$ cat config.mk
export PLATFORM = ihp-sg13g2
export DESIGN_NAME = param_processor
export DESIGN_NICKNAME = d
export VERILOG_FILES = /design/src/rtl/proc_pkg.sv /design/src/rtl/param_alu.sv /design/src/rtl/param_processor.sv
export SDC_FILE = /design/constraint.sdc
export NUM_CORES = 1
export LEC_CHECK = 0
export ABC_AREA = 1
export BUFFER_PORTS_ARGS = -buffer_cell sg13g2_buf_4
export CELL_PAD_IN_SITES_DETAIL_PLACEMENT = 1
export CELL_PAD_IN_SITES_GLOBAL_PLACEMENT = 1
export CORE_UTILIZATION = 53
export DETAILED_ROUTE_END_ITERATION = 7
export HOLD_SLACK_MARGIN = 0.06
export PLACE_DENSITY = 0.95
export REMOVE_ABC_BUFFERS = 1
export SYNTH_ARGS = -nofsm -noshare
export SYNTH_HDL_FRONTEND = slang
export SYNTH_SLANG_ARGS = --single-unit
$ cat constraint.sdc
create_clock -name clk -period 5.7 [get_ports clk]
set_input_delay 0.855 -clock clk [delete_from_list [all_inputs] [get_ports clk]]
set_output_delay 0.855 -clock clk [all_outputs]
set_load 0.005 [all_outputs]
$ cat src/rtl/proc_pkg.sv
// Shared definitions for the parametrised accumulator processor: opcodes,
// FSM states and instruction field positions.
package proc_pkg;

    localparam int OPC_WIDTH = 4;

    localparam logic [OPC_WIDTH-1:0] OP_NOP   = 4'd0;
    localparam logic [OPC_WIDTH-1:0] OP_LDI   = 4'd1;
    localparam logic [OPC_WIDTH-1:0] OP_ADD   = 4'd2;
    localparam logic [OPC_WIDTH-1:0] OP_SUB   = 4'd3;
    localparam logic [OPC_WIDTH-1:0] OP_AND   = 4'd4;
    localparam logic [OPC_WIDTH-1:0] OP_OR    = 4'd5;
    localparam logic [OPC_WIDTH-1:0] OP_XOR   = 4'd6;
    localparam logic [OPC_WIDTH-1:0] OP_ADDAB = 4'd7;
    localparam logic [OPC_WIDTH-1:0] OP_JMP   = 4'd8;
    localparam logic [OPC_WIDTH-1:0] OP_JZ    = 4'd9;
    localparam logic [OPC_WIDTH-1:0] OP_JC    = 4'd10;
    localparam logic [OPC_WIDTH-1:0] OP_HALT  = 4'd15;

    typedef enum logic [1:0] {
        S_IDLE  = 2'd0,
        S_FETCH = 2'd1,
        S_EXEC  = 2'd2,
        S_HALT  = 2'd3
    } state_t;

    // Instruction layout is {opcode, B, A} with A in the low DATA_W bits.
    function automatic int field_a_lsb(input int data_w);
        return 0 * data_w;
    endfunction

    function automatic int field_b_lsb(input int data_w);
        return data_w;
    endfunction

    function automatic int field_op_lsb(input int data_w);
        return 2 * data_w;
    endfunction

    function automatic int instr_width(input int data_w, input int opc_w);
        return opc_w + 2 * data_w;
    endfunction

endpackage

$ cat src/rtl/param_alu.sv
// Combinational ALU for the accumulator processor; carry doubles as borrow on SUB.
module param_alu
    import proc_pkg::*;
#(
    parameter int DATA_W = 8
) (
    input  logic [DATA_W-1:0]    a,
    input  logic [DATA_W-1:0]    b,
    input  logic [OPC_WIDTH-1:0] op,
    output logic [DATA_W-1:0]    result,
    output logic                 carry,
    output logic                 zero
);

    logic [DATA_W:0] ext;

    always_comb begin
        ext    = '0;
        result = a;
        carry  = 1'b0;
        case (op)
            OP_LDI: result = a;
            OP_ADD, OP_ADDAB: begin
                ext    = {1'b0, a} + {1'b0, b};
                result = ext[DATA_W-1:0];
                carry  = ext[DATA_W];
            end
            OP_SUB: begin
                // The ninth bit of a wrapped subtraction is exactly the borrow.
                ext    = {1'b0, a} - {1'b0, b};
                result = ext[DATA_W-1:0];
                carry  = ext[DATA_W];
            end
            OP_AND:  result = a & b;
            OP_OR:   result = a | b;
            OP_XOR:  result = a ^ b;
            default: result = a;
        endcase
    end

    assign zero = (result == '0);

endmodule

$ cat src/rtl/param_processor.sv
// Accumulator processor with private program memory, PC, Z/C flags and jumps.
// Programs are loaded while idle or halted and run after a start pulse.
module param_processor
    import proc_pkg::*;
#(
    parameter int DATA_W = 8,
    parameter int ADDR_W = 4,
    parameter int OPC_W  = 4
) (
    input  logic                        clk,
    input  logic                        reset,
    input  logic                        start,
    input  logic                        wr_en,
    input  logic [ADDR_W-1:0]           wr_addr,
    input  logic [OPC_W+2*DATA_W-1:0]   wr_data,
    output logic                        busy,
    output logic                        done,
    output logic [DATA_W-1:0]           acc_out,
    output logic                        flag_z,
    output logic                        flag_c,
    output logic [ADDR_W-1:0]           pc_out
);

    localparam int INSTR_W = instr_width(DATA_W, OPC_W);
    localparam int A_LSB   = field_a_lsb(DATA_W);
    localparam int B_LSB   = field_b_lsb(DATA_W);
    localparam int OP_LSB  = field_op_lsb(DATA_W);

    logic [INSTR_W-1:0] mem [2**ADDR_W];
    logic [INSTR_W-1:0] ir;
    state_t             state;
    logic [DATA_W-1:0]  acc;
    logic               z;
    logic               c;
    logic [ADDR_W-1:0]  pc;

    logic [OPC_W-1:0]   opc;
    logic [DATA_W-1:0]  fa;
    logic [DATA_W-1:0]  fb;
    logic [DATA_W-1:0]  alu_a;
    logic [DATA_W-1:0]  alu_r;
    logic               alu_c;
    logic               alu_z;
    logic               mem_we;

    assign opc = ir[OP_LSB +: OPC_W];
    assign fb  = ir[B_LSB +: DATA_W];
    assign fa  = ir[A_LSB +: DATA_W];

    // LDI and ADDAB work on the immediate A field; everything else on the accumulator.
    assign alu_a = (opc == OP_LDI || opc == OP_ADDAB) ? fa : acc;

    param_alu #(.DATA_W(DATA_W)) u_alu (
        .a      (alu_a),
        .b      (fb),
        .op     (opc),
        .result (alu_r),
        .carry  (alu_c),
        .zero   (alu_z)
    );

    assign mem_we = wr_en && (state == S_IDLE || state == S_HALT);

    always_ff @(posedge clk) begin
        if (mem_we) begin
            mem[wr_addr] <= wr_data;
        end
    end

    always_ff @(posedge clk) begin
        if (reset) begin
            state <= S_IDLE;
            busy  <= 1'b0;
            done  <= 1'b0;
            acc   <= '0;
            z     <= 1'b0;
            c     <= 1'b0;
            pc    <= '0;
            ir    <= '0;
        end else begin
            case (state)
                S_IDLE, S_HALT: begin
                    if (start) begin
                        state <= S_FETCH;
                        pc    <= '0;
                        busy  <= 1'b1;
                        done  <= 1'b0;
                    end
                end
                S_FETCH: begin
                    ir    <= mem[pc];
                    pc    <= pc + ADDR_W'(1);
                    state <= S_EXEC;
                end
                S_EXEC: begin
                    state <= S_FETCH;
                    case (opc)
                        OP_LDI, OP_ADD, OP_SUB, OP_AND, OP_OR, OP_XOR, OP_ADDAB: begin
                            acc <= alu_r;
                            z   <= alu_z;
                            c   <= alu_c;
                        end
                        OP_JMP: pc <= fa[ADDR_W-1:0];
                        OP_JZ: begin
                            if (z) pc <= fa[ADDR_W-1:0];
                        end
                        OP_JC: begin
                            if (c) pc <= fa[ADDR_W-1:0];
                        end
                        OP_HALT: begin
                            state <= S_HALT;
                            busy  <= 1'b0;
                            done  <= 1'b1;
                        end
                        default: ;
                    endcase
                end
                default: state <= S_IDLE;
            endcase
        end
    end

    assign acc_out = acc;
    assign flag_z  = z;
    assign flag_c  = c;
    assign pc_out  = pc;

endmodule
==> results of run 1 <==
[state kept, by name, summed over array words and instances, names as in the netlist]
| register | cells |
|---|---|
| ir | 20 |
| pc_out | 4 |
| flag_z | 1 |
| done | 1 |
| flag_c | 1 |
| mem | 320 |
| state | 2 |
| acc_out | 8 |
| busy | 1 |
[layout make-up]
cell class	instances	area share, %
tie cells	358	7.00
inverters	136	2.05
clock inverters	1	0.0196
clock buffers	57	6.44
repair buffers	251	5.75
multi-input cells	1357	31.5
flip-flops and latches	358	47.3
[critical path, delay by kind of cell (launching register included)]
| kind | cells | cell delay (ps) |
|---|---|---|
| buffers and inverters | 4 | 1000 |
| AND/OR/NAND/NOR | 2 | 680 |
| flip-flops | 1 | 270 |
| AO/OA/AOI/OAI | 3 | 530 |
[power by group]
part,internal (mW),switching (mW)
Clock,1.33,0.776
Combinational,0.281,0.591
Sequential,4.11,0.233
Total,5.73,1.60
[path summary, 6_finish.rpt]
kind                               to  depth (start not counted)
hold / removal    mem[7][5]$_DFFE_PP_                          2
setup reg to reg   ir[4]$_SDFFE_PP0P_                          9
setup / recovery   ir[4]$_SDFFE_PP0P_                          9
hold reg to reg   mem[7][5]$_DFFE_PP_                          2
[layout by cell type, fill, tap and decap left out]
master    count
nor3_1        7
or4_1        13
nor2b_1       3
buf_4        43
xnor2_1       2
nand2_2      26
a21oi_1      75
a221oi_1     20
buf_16       48
inv_4         1
o21ai_1     474
tiehi       358
inv_8         1
inv_1       133
nand3_1      51
nor2b_2       3
a21o_1        2
buf_8         9
and3_1        1
a22oi_1      28
nor2_1      176
buf_1       208
nand2b_1     29
inv_2         2
nand2_1     396
and2_1        1
dfrbpq_1    358
nand4_1       9
nor4_1       31
nand3b_1      3
a21oi_2       1
nor2_2        6
[stage by stage]
| stage | area (um2) | hold slack (ps) | cells |
|---|---|---|---|
| after CTS | 37100 | 291 | 2518 |
| after global routing | 37100 | 308 | 2518 |
| after detailed placement | 34700 | 280 | 2460 |
| after global placement | 34700 | 275 | 2460 |
| final | 37100 | 291 | 2518 |
| after floorplan | 32600 | 266 | 2209 |
[metal layers]
metal	vias up	GRT usage, %
Metal5	-	0.0719
Metal1	7665	-
Metal3	1168	21.1
Metal2	8503	40.5
Metal4	33	1.75
[logic make-up after synthesis]
logic type | Yosys count
buffers and inverters | 282
XOR/XNOR | 2
AND/OR/NAND/NOR | 755
other | 1
flip-flops | 358
AO/OA/AOI/OAI | 600
==> metrics.md, run 1 <==
| Metric | Value |
|---|---|
| Worst slew pin tran | 716 ps |
| Worst Skew | 8.61 ps |
| Share of the synthesized area in the top cell type | 56.3% |
| Synth top area cells | dfrbpq_1 (56%), o21ai_1 (14%), nand2_1 (9.2%) |
| Post-synth top cells | o21ai_1 (474), nand2_1 (396), dfrbpq_1 (358) |
| Max_cap viols | 0 |
| Worst setup margin | 3080 ps |
| LEAKAGE | 1180 nW |
| Syn Inst Count | 1998 |
| Most common cell in the synthesized netlist | o21ai_1 |
| Xor and xnor area share after synthesis | 0.0932% |
| GRT Total Usage | 15.3% |
| Hpwl dp | 59200 um |
| Multi-input gate area | 11700 um2 |
| Util after Layout | 64.4% |
| Maximum vdd drop | 3560 uV |
| Rows | 63 |
| Post-CTS Resized | 0 |
| Reg2reg start | pc_out[0]$_SDFFE_PP0P_ |
| Fmax | 382 MHz |
| Core area | 57600 um2 |
| DR iter-0 viols | 1578 |
| CTS tree | done |
| WL final | 90800 um |
| Setup WS pre-CTS | 3180 ps |
| Post-synthesis average cell area | 15.6 um2 |
| Total number of vias | 17400 |
| Worst hold path class | flop to flop |
| Die ar. | 76900 um2 |
| Worst R2R Setup Slack | 3080 ps |
| Tap cell count | 0 |
| Final Hold Viols | 0 |
| WP data required | 5890 ps |
| Startpoint Class | flop |
| Compound-gate portion of the synthesized area | 18.0% |
| First-pass GRT wire length | 136000 um |
| # port buffers | 43 |
| Area leader, netlist | dfrbpq_1 |
| Global placer's final weighted congestion | 0.463 |
| Sequential cell area | 17500 um2 |
| TritonCTS buffer count | 54 |
| Final setup TNS | 0 ps |
| Wire length on Metal2 | 45700 um |
| Filler Cell Count | 3844 |
| Hold_buf cts | 0 |
| Fin nets | 2544 |
| Initial Util | 54.0% |
| ANT cells | 0 |
| Post-synthesis simple-gate area fraction | 19.4% |
| Hold Startpoint | mem[7][5]$_DFFE_PP_ |
| Htree depth | 3 |
| Synthesis-stage register bit count | 358 |
| Pin count of the biggest net entering global routing | 9 |
| Netlist Area Pre-Place | 31100 um2 |
| Critical path endpoint category | flop |
| Overflow after GRT | 0 |
| Crit-path max FO | 8 |
| Root Buffer | buf_8 |
| Crit path DAT | 2810 ps |
| Clk sink count | 358 |
| Crit path kind | flop to flop |
| Main flop type after synthesis | dfrbpq_1 |
| Initial DRT Pass Iterations | 5 |
| Top Layer Used | Metal5 |
| Pwr Total | 7.33 mW |
| # Post-CTS Setup Buffers | 0 |
| Sequential share of the synthesized area | 56.3% |
| Fin crit share | 46.0% |
| Vias per cell | 6.90 |
| Pwr Density | 197 nW/um2 |
| Max-slew violations | 0 |
| Clock Latency Late Sink | 330 ps |
| Vias in the first global route | 17100 |
| Per-cell routed wire length | 36.0 um |
| Metal4 Wirelength | 9080 um |
| Post-route ant nets | 0 |
| Largest family of logic cells by synthesized area | simple AND/OR/NAND/NOR gates |
| Die W | 277 um |
| Crit-path slowest cell | nor2_1 |
| RSZ-0062 raised after global routing | no |
| Synth warn | 1 |
| Status | complete, no violations |
| Residual DRC | 0 |
| Relative slew slack | 71.4% |
| Fraction of layout cells with a size suffix above 1 | 5.56% |
| Routed Metal3 length | 35600 um |
| Initial antenna violation count | 0 |
| P&R area growth vs syn | 19.2% |
| Clock tree buffer depth | 3 |
| Max incr delay on CP | 580 ps |
| Post-route minimum period | 2620 ps |
| Die Y | 277 um |
| CP cell instances | inv_1 -> nor2_1 -> inv_1 -> buf_1 -> buf_1 -> o21ai_1 -> nor4_1 -> o21ai_1 -> a221oi_1 |
| Max-fanout violation count | 0 |
| Final Setup Violations | 0 |
| Mux contribution to synthesized area | 0% |
| I/O Pins | 44 |
| Clk slew on worst S/H paths | 30 ps |
| Distinct cells, synth | 31 |
| CP startpoint | pc_out[0]$_SDFFE_PP0P_ |
Note: power is estimated with default switching activity, not from simulation.
==> run 2, diff against run 1 <==
--- a/config.mk
+++ b/config.mk
@@ -5,14 +5,14 @@
 export SDC_FILE = /design/constraint.sdc
 export NUM_CORES = 1
 export LEC_CHECK = 0
-export ABC_AREA = 1
+export ABC_AREA = 0
 export BUFFER_PORTS_ARGS = -buffer_cell sg13g2_buf_4
 export CELL_PAD_IN_SITES_DETAIL_PLACEMENT = 1
 export CELL_PAD_IN_SITES_GLOBAL_PLACEMENT = 1
-export CORE_UTILIZATION = 53
+export CORE_UTILIZATION = 48
 export DETAILED_ROUTE_END_ITERATION = 7
 export HOLD_SLACK_MARGIN = 0.06
-export PLACE_DENSITY = 0.95
+export PLACE_DENSITY = 0.86
 export REMOVE_ABC_BUFFERS = 1
 export SYNTH_ARGS = -nofsm -noshare
 export SYNTH_HDL_FRONTEND = slang
==> constraint.sdc (replaced) <==
create_clock -name clk -period 2.3 [get_ports clk]
set_input_delay 0.345 -clock clk [delete_from_list [all_inputs] [get_ports clk]]
set_output_delay 0.345 -clock clk [all_outputs]
set_load 0.005 [all_outputs]
==> metrics.md, run 2 <==
| Metric | Value |
|---|---|
| Sw Pwr | 3.29 mW (+110%) |
| Max-slew violations | 0 (unchanged) |
| Final Hold Viols | 0 (unchanged) |
| Worst Skew | 14.5 ps (+5.87 ps) |
| Hold Startpoint | reset |
| Pin count of the biggest net entering global routing | 9 (unchanged) |
| Total number of vias | 11800 (-32%) |
| LEAKAGE | 1870 nW (+59%) |
| CP startpoint | ir[17]$_SDFFE_PP0P_ |
| Final Setup Violations | 0 (unchanged) |
| Sw frac | 18.0% (-3.9 points) |
| Post-route minimum period | 2180 ps (-437 ps) |
| Core area | 66700 um2 (+16%) |
| ANT cells | 0 (unchanged) |
| Vias in the first global route | 12800 (-25%) |
| CP bufs+invs | 1 (-3) |
| Fmax | 458 MHz (+20%) |
| Reg2reg start | ir[17]$_SDFFE_PP0P_ |
| Pwr Total | 18.3 mW (+150%) |
| Critical path's top delay family | simple AND/OR/NAND/NOR gates |
| Syn Inst Count | 1363 (-32%) |
| Util after Layout | 57.1% (-7.3 points) |
| Die ar. | 87100 um2 (+13%) |
| Max reg flops | 320 (unchanged) |
| Worst setup margin | 116 ps (-2960 ps) |
| Clock tree buffer depth | 3 (unchanged) |
| WP data required | 2510 ps (-3380 ps) |
| Crit-path max FO | 8 (unchanged) |
| Crit path kind | flop to flop |
| Max-fanout violation count | 0 (unchanged) |
| Status | complete, no violations |
| Root Buffer | buf_8 |
| Startpoint Class | flop |
| Tap cell count | 0 (unchanged) |
| Post-synthesis average cell area | 23.8 um2 (+53%) |
| Area leader, netlist | dfrbpq_1 |
| First-pass GRT wire length | 101000 um (-25%) |
| Hold Slack | 181 ps (-110 ps) |
| P&R area growth vs syn | 17.3% |
| Die W | 295 um (+6.4%) |
| Hpwl dp | 47500 um (-20%) |
| Max incr delay on CP | 280 ps (-300 ps) |
| Post-synth top cells | dfrbpq_1 (358), mux2_1 (330), buf_1 (138) |
| Initial DRT Pass Iterations | 7 (+2) |
| CTS tree | done |
| Sequential share of the synthesized area | 54.0% (-2.4 points) |
| Maximum vdd drop | 7950 uV (+120%) |
| GRT Total Usage | 10.1% (-5.2 points) |
| Crit-path slowest cell | dfrbpq_1 |
| Vias per cell | 6.47 (-6.1%) |
| Most frequent cells in the layout | dfrbpq_1 (358), tiehi (358), mux2_1 (330), buf_1 (131), mux4_1 (96) |
| Cell Int Power | 15.0 mW (+160%) |
| Synth top area cells | dfrbpq_1 (54%), mux2_1 (18%), mux4_1 (11%) |
| # port buffers | 43 (unchanged) |
| Initial Util | 48.7% (-5.4 points) |
| Fin nets | 1855 (-27%) |
| Distinct cells, synth | 38 (+23%) |
| TritonCTS buffer count | 54 (unchanged) |
| Sequential share of power | 60.0% (+0.7 points) |
| Worst hold path class | primary input to flop |
| Critical path endpoint category | flop |
| Per-cell routed wire length | 36.6 um (+1.5%) |
| Fraction of layout cells with a size suffix above 1 | 8.37% (+2.8 points) |
| Clk slew on worst S/H paths | 30 ps (about the same) |
| Crit path DAT | 2400 ps (-410 ps) |
| Htree depth | 3 (unchanged) |
| Clock network power share | 28.1% (-0.7 points) |
| Clock Latency Late Sink | 330 ps (about the same) |
| Overflow after GRT | 0 (unchanged) |
| Global placer's final weighted congestion | 0.470 (+1.4%) |
| Netlist Area Pre-Place | 32500 um2 (+4.4%) |
| Relative slew slack | 75.6% (+4.2 points) |
| Die Y | 295 um (+6.4%) |
| Worst slew pin tran | 611 ps (-105 ps) |
| DR iter-0 viols | 646 (-59%) |
| Fin crit share | 94.9% (+49 points) |
| Hold_buf cts | 0 (unchanged) |
| WL final | 66900 um (-26%) |
| Placed cells | 1763 (-28%) |
| Biggest register | mem |
| Final non-filler cell total | 1829 (-27%) |
| Most used cell, CP | a21o_1 |
| I/O Pins | 44 (unchanged) |
| Clk sink count | 358 (unchanged) |
| Logic pwr share | 11.9% (about the same) |
| Synth warn | 1 (unchanged) |
| Post-route ant nets | 0 (unchanged) |
| Most common cell in the synthesized netlist | dfrbpq_1 |
| Synthesis-stage register bit count | 358 (unchanged) |
| Rows | 68 (+7.9%) |
| Initial antenna violation count | 0 (unchanged) |
| Residual DRC | 0 (unchanged) |
| Setup WS pre-CTS | 148 ps (-3030 ps) |
| Main flop type after synthesis | dfrbpq_1 |
| Max_cap viols | 0 (unchanged) |
| CP cell instances | xnor2_1 -> buf_2 -> nand2_2 -> a21o_1 -> xnor2_1 -> and2_1 -> a21o_1 -> a221oi_1 -> nand4_1 -> nor4_2 -> a21o_1 |
| Pwr Density | 480 nW/um2 (+140%) |
| Share of the synthesized area in the top cell type | 54.0% (-2.4 points) |
==> run 2: cell count changes after synthesis, moves of 25 or more <==
cell / previous run / this run
inv_1: 133 / 16
mux2_1: 0 / 330
mux4_1: 0 / 96
nand2_1: 396 / 64
nand2_2: 26 / 1
nand3_1: 51 / 19
nor2_1: 176 / 45
nor4_1: 31 / 4
o21ai_1: 474 / 42
==> run 2: cell type report <==
type,count,area [um2]
Inverter,16,87.1
Clock inverter,1,7.26
Clock buffer,57,2390
Multi-Input combinational cell,820,13400
Fill cell,3896,28600
Tie cell,358,2600
Timing Repair Buffer,219,2050
Sequential cell,358,17500
==> run 2: what timing repair did <==
action / in CTS / in global routing
gates resized for setup: 0 / 1
endpoints found under the setup margin: 0 / 5
setup buffers: 0 / 8
==> run 2: logic make-up after synthesis <==
| family | synth area share [%] |
|---|---|
| compound gates | 4.37 |
| buf+inv | 4.68 |
| xor+xnor | 0.804 |
| other cells | 0.0223 |
| mux | 29.7 |
| flops | 54.0 |
| simple gates | 6.47 |
==> run 2: final timing paths <==
path	to	slack [ps]	cells after the start
worst min register to register	mem[13][15]$_DFFE_PP_	320	1
worst max-delay path	flag_z$_SDFFE_PP0P_	120	11
worst max register to register	flag_z$_SDFFE_PP0P_	120	11
worst min-delay path	ir[4]$_SDFFE_PP0P_	180	2
==> run 2: metrics by stage <==
step | setup TNS (ps) | instance area [um2]
after floorplan | -7510 | 33700
after global placement | 0 | 35600
after detailed placement | 0 | 35600
after CTS | 0 | 38000
after global routing | -33.2 | 38100
final | 0 | 38100
==> run 2: power by group through the flow <==
stage          clock network, mW  logic [mW]  registers (mW)
2_1_floorplan                  0        1.66            10.8
3_3_place_gp                   0        2.01            10.9
3_5_place_dp                   0        2.08            11.0
4_1_cts                     5.16        2.15            11.0
5_1_grt                     5.40        2.36            11.1
6_report                    5.15        2.17            11.0
==> run 2: metal layers <==
metal | wire, um | global-route usage (%) | share of wire, %
Metal2 | 37300 | 25.9 | 56
Metal5 | 78 | 0 | 0.12
Metal4 | 2230 | 0.506 | 3.3
Metal3 | 27300 | 14.9 | 41
==> run 3, diff against run 2 <==
--- a/config.mk
+++ b/config.mk
@@ -9,11 +9,13 @@
 export BUFFER_PORTS_ARGS = -buffer_cell sg13g2_buf_4
 export CELL_PAD_IN_SITES_DETAIL_PLACEMENT = 1
 export CELL_PAD_IN_SITES_GLOBAL_PLACEMENT = 1
-export CORE_UTILIZATION = 48
+export CORE_UTILIZATION = 53
 export DETAILED_ROUTE_END_ITERATION = 7
 export HOLD_SLACK_MARGIN = 0.06
-export PLACE_DENSITY = 0.86
+export PLACE_DENSITY = 0.9
 export REMOVE_ABC_BUFFERS = 1
+export SETUP_SLACK_MARGIN = 0.02
+export SKIP_LAST_GASP = 1
 export SYNTH_ARGS = -nofsm -noshare
 export SYNTH_HDL_FRONTEND = slang
 export SYNTH_SLANG_ARGS = --single-unit
==> constraint.sdc (replaced) <==
create_clock -name clk -period 2.4 [get_ports clk]
set_input_delay 0.36 -clock clk [delete_from_list [all_inputs] [get_ports clk]]
set_output_delay 0.36 -clock clk [all_outputs]
set_load 0.005 [all_outputs]
==> metrics.md, run 3 (synthesis gave the netlist of run 2 again) <==
| Metric | Value |
|---|---|
| Tap cell count | 0 (unchanged) |
| Crit-path max FO | 8 (unchanged) |
| GR Util Metal3 | 15.7% (+0.78 points) |
| Worst Skew | 13.3 ps (-1.22 ps) |
| Fraction of layout cells with a size suffix above 1 | 7.78% (-0.59 points) |
| CP startpoint | ir[17]$_SDFFE_PP0P_ |
| Util after Layout | 62.4% (+5.4 points) |
| I/O Pins | 44 (unchanged) |
| Post-route minimum period | 2170 ps (-16.6 ps) |
| Initial antenna violation count | 0 (unchanged) |
| Total number of vias | 12300 (+3.9%) |
| Initial Util | 53.5% (+4.8 points) |
| Reg2reg start | ir[17]$_SDFFE_PP0P_ |
| Per-cell routed wire length | 39.4 um (+7.5%) |
| Fin crit share | 90.3% (-4.6 points) |
| TritonCTS buffer count | 54 (unchanged) |
| Post-route ant nets | 0 (unchanged) |
| Pin count of the biggest net entering global routing | 9 (unchanged) |
| Biggest register | mem |
| Vias in the first global route | 13000 (+0.99%) |
| Clock Latency Late Sink | 330 ps (about the same) |
| Post-CTS Resized | 0 (unchanged) |
| Critical path endpoint category | flop |
| Global placer's final weighted congestion | 0.470 (about the same) |
| Rows | 65 (-4.4%) |
| ANT cells | 0 (unchanged) |
| Pwr Total | 17.6 mW (-3.5%) |
| Max incr delay on CP | 270 ps (about the same) |
| Overflow after GRT | 0 (unchanged) |
| WP data required | 2600 ps (+90 ps) |
| Clock tree buffer depth | 3 (unchanged) |
| Worst slew pin tran | 658 ps (+47.1 ps) |
| RSZ-0062 raised after global routing | no |
| Htree depth | 3 (unchanged) |
| Fmax | 461 MHz (+0.76%) |
| Most frequent cells in the layout | dfrbpq_1 (358), tiehi (358), mux2_1 (330), buf_1 (126), mux4_1 (96) |
| DR iter-0 viols | 785 (+22%) |
| Maximum vdd drop | 10700 uV (+34%) |
| Crit path DAT | 2370 ps (-30 ps) |
| Vias per cell | 6.79 (+4.8%) |
| WL final | 71400 um (+6.6%) |
| LEAKAGE | 1510 nW (-19%) |
| Worst hold path class | primary input to flop |
| Root Buffer | buf_8 |
| Residual DRC | 0 (unchanged) |
| Sw Pwr | 3.27 mW (-0.47%) |
| Die Y | 283 um (-4.3%) |
| Startpoint Class | flop |
| Max-fanout violation count | 0 (unchanged) |
| CP cell instances | xor2_1 -> o21ai_1 -> and2_1 -> buf_1 -> a221oi_1 -> or4_1 -> o21ai_1 -> a22oi_1 -> xor2_1 -> a221oi_1 -> a21o_1 |
| Metal4 usage | 0.474% (-0.033 points) |
| Sequential share of power | 59.8% (-0.2 points) |
| Max-slew violations | 0 (unchanged) |
| CTS tree | done |
| Hpwl dp | 47600 um (+0.30%) |
| First-pass GRT wire length | 106000 um (+4.8%) |
| Clk slew on worst S/H paths | 30 ps (about the same) |
| Cell Int Power | 14.4 mW (-4.2%) |
| Crit-path slowest cell | dfrbpq_1 |
| Die ar. | 79900 um2 (-8.3%) |
| P&R area growth vs syn | 16.7% |
| Initial DRT Pass Iterations | 5 (-2) |
| GRT Total Usage | 11.6% (+1.5 points) |
| Fin nets | 1839 (-0.86%) |
| Hold Startpoint | reset |
| Sw frac | 18.5% (+0.57 points) |
| Final Setup Violations | 0 (unchanged) |
| Core area | 60700 um2 (-9.0%) |
| GR peak layer | Metal2 |
| Clk sink count | 358 (unchanged) |
| Final Hold Viols | 0 (unchanged) |
| Logic pwr share | 11.9% (about the same) |
| Hold_buf cts | 0 (unchanged) |
| Max reg flops | 320 (unchanged) |
| # port buffers | 43 (unchanged) |
| Clock network power share | 28.2% (about the same) |
| Relative slew slack | 73.7% (-1.9 points) |
| # Post-CTS Setup Buffers | 0 (unchanged) |
| Metal2 global-route usage | 31.9% (+5.9 points) |
| Status | complete, no violations |
| Pwr Density | 465 nW/um2 (-3.1%) |
| Max_cap viols | 0 (unchanged) |
| Crit path kind | flop to flop |
| Die W | 283 um (-4.3%) |
[run 3: metrics by stage]
| stage | hold WS [ps] | worst slack [ps] | area (um2) | cells | setup TNS (ps) |
|---|---|---|---|---|---|
| 6_report | 197 | 233 | 37900 | 1813 | 0 |
| 5_1_grt | 173 | 75.8 | 37900 | 1813 | 0 |
| 4_1_cts | 170 | 206 | 37900 | 1811 | 0 |
| 3_3_place_gp | 295 | 284 | 35500 | 1753 | 0 |
| 2_1_floorplan | 270 | -284 | 33700 | 1552 | -5230 |
| 3_5_place_dp | 299 | 213 | 35500 | 1753 | 0 |
[run 3: final cells by class]
| type | instances | area, um2 |
|---|---|---|
| multi-input cells | 820 | 13400 |
| inverters | 16 | 87.1 |
| clock buffers | 57 | 2390 |
| tie cells | 358 | 2600 |
| repair buffers | 203 | 1870 |
| fillers | 3396 | 22800 |
| clock inverters | 1 | 7.26 |
| flip-flops and latches | 358 | 17500 |
[run 3: worst max-delay path, delay by kind of cell, from the launching register on]
kind | cells | cell delay [ps]
AO/OA/AOI/OAI | 6 | 900
XOR/XNOR | 2 | 300
buffers and inverters | 1 | 160
flip-flops | 1 | 270
AND/OR/NAND/NOR | 2 | 420
[run 3: final timing paths]
check / end / depth (start not counted) / slack (ps)
max reg2reg: flag_z$_SDFFE_PP0P_ / 11 / 230
min: acc_out[6]$_SDFFE_PP0P_ / 2 / 200
max: flag_z$_SDFFE_PP0P_ / 11 / 230
min reg2reg: done$_SDFFE_PP0P_ / 2 / 300
[run 3: power by group through the flow]
stage / Sequential, mW / Combinational (mW) / Clock [mW]
finish: 10.6 / 2.11 / 4.98
detailed placement: 10.6 / 1.99 / 0
global route: 10.6 / 2.27 / 5.17
floorplan: 10.4 / 1.59 / 0
CTS: 10.5 / 2.07 / 4.97
global placement: 10.5 / 1.92 / 0
[run 3: per-layer routing]
layer | vias up | wire (um)
Metal2 | 6093 | 41400
Metal5 | - | 38
Metal3 | 336 | 27200
Metal1 | 5873 | -
Metal4 | 4 | 2700
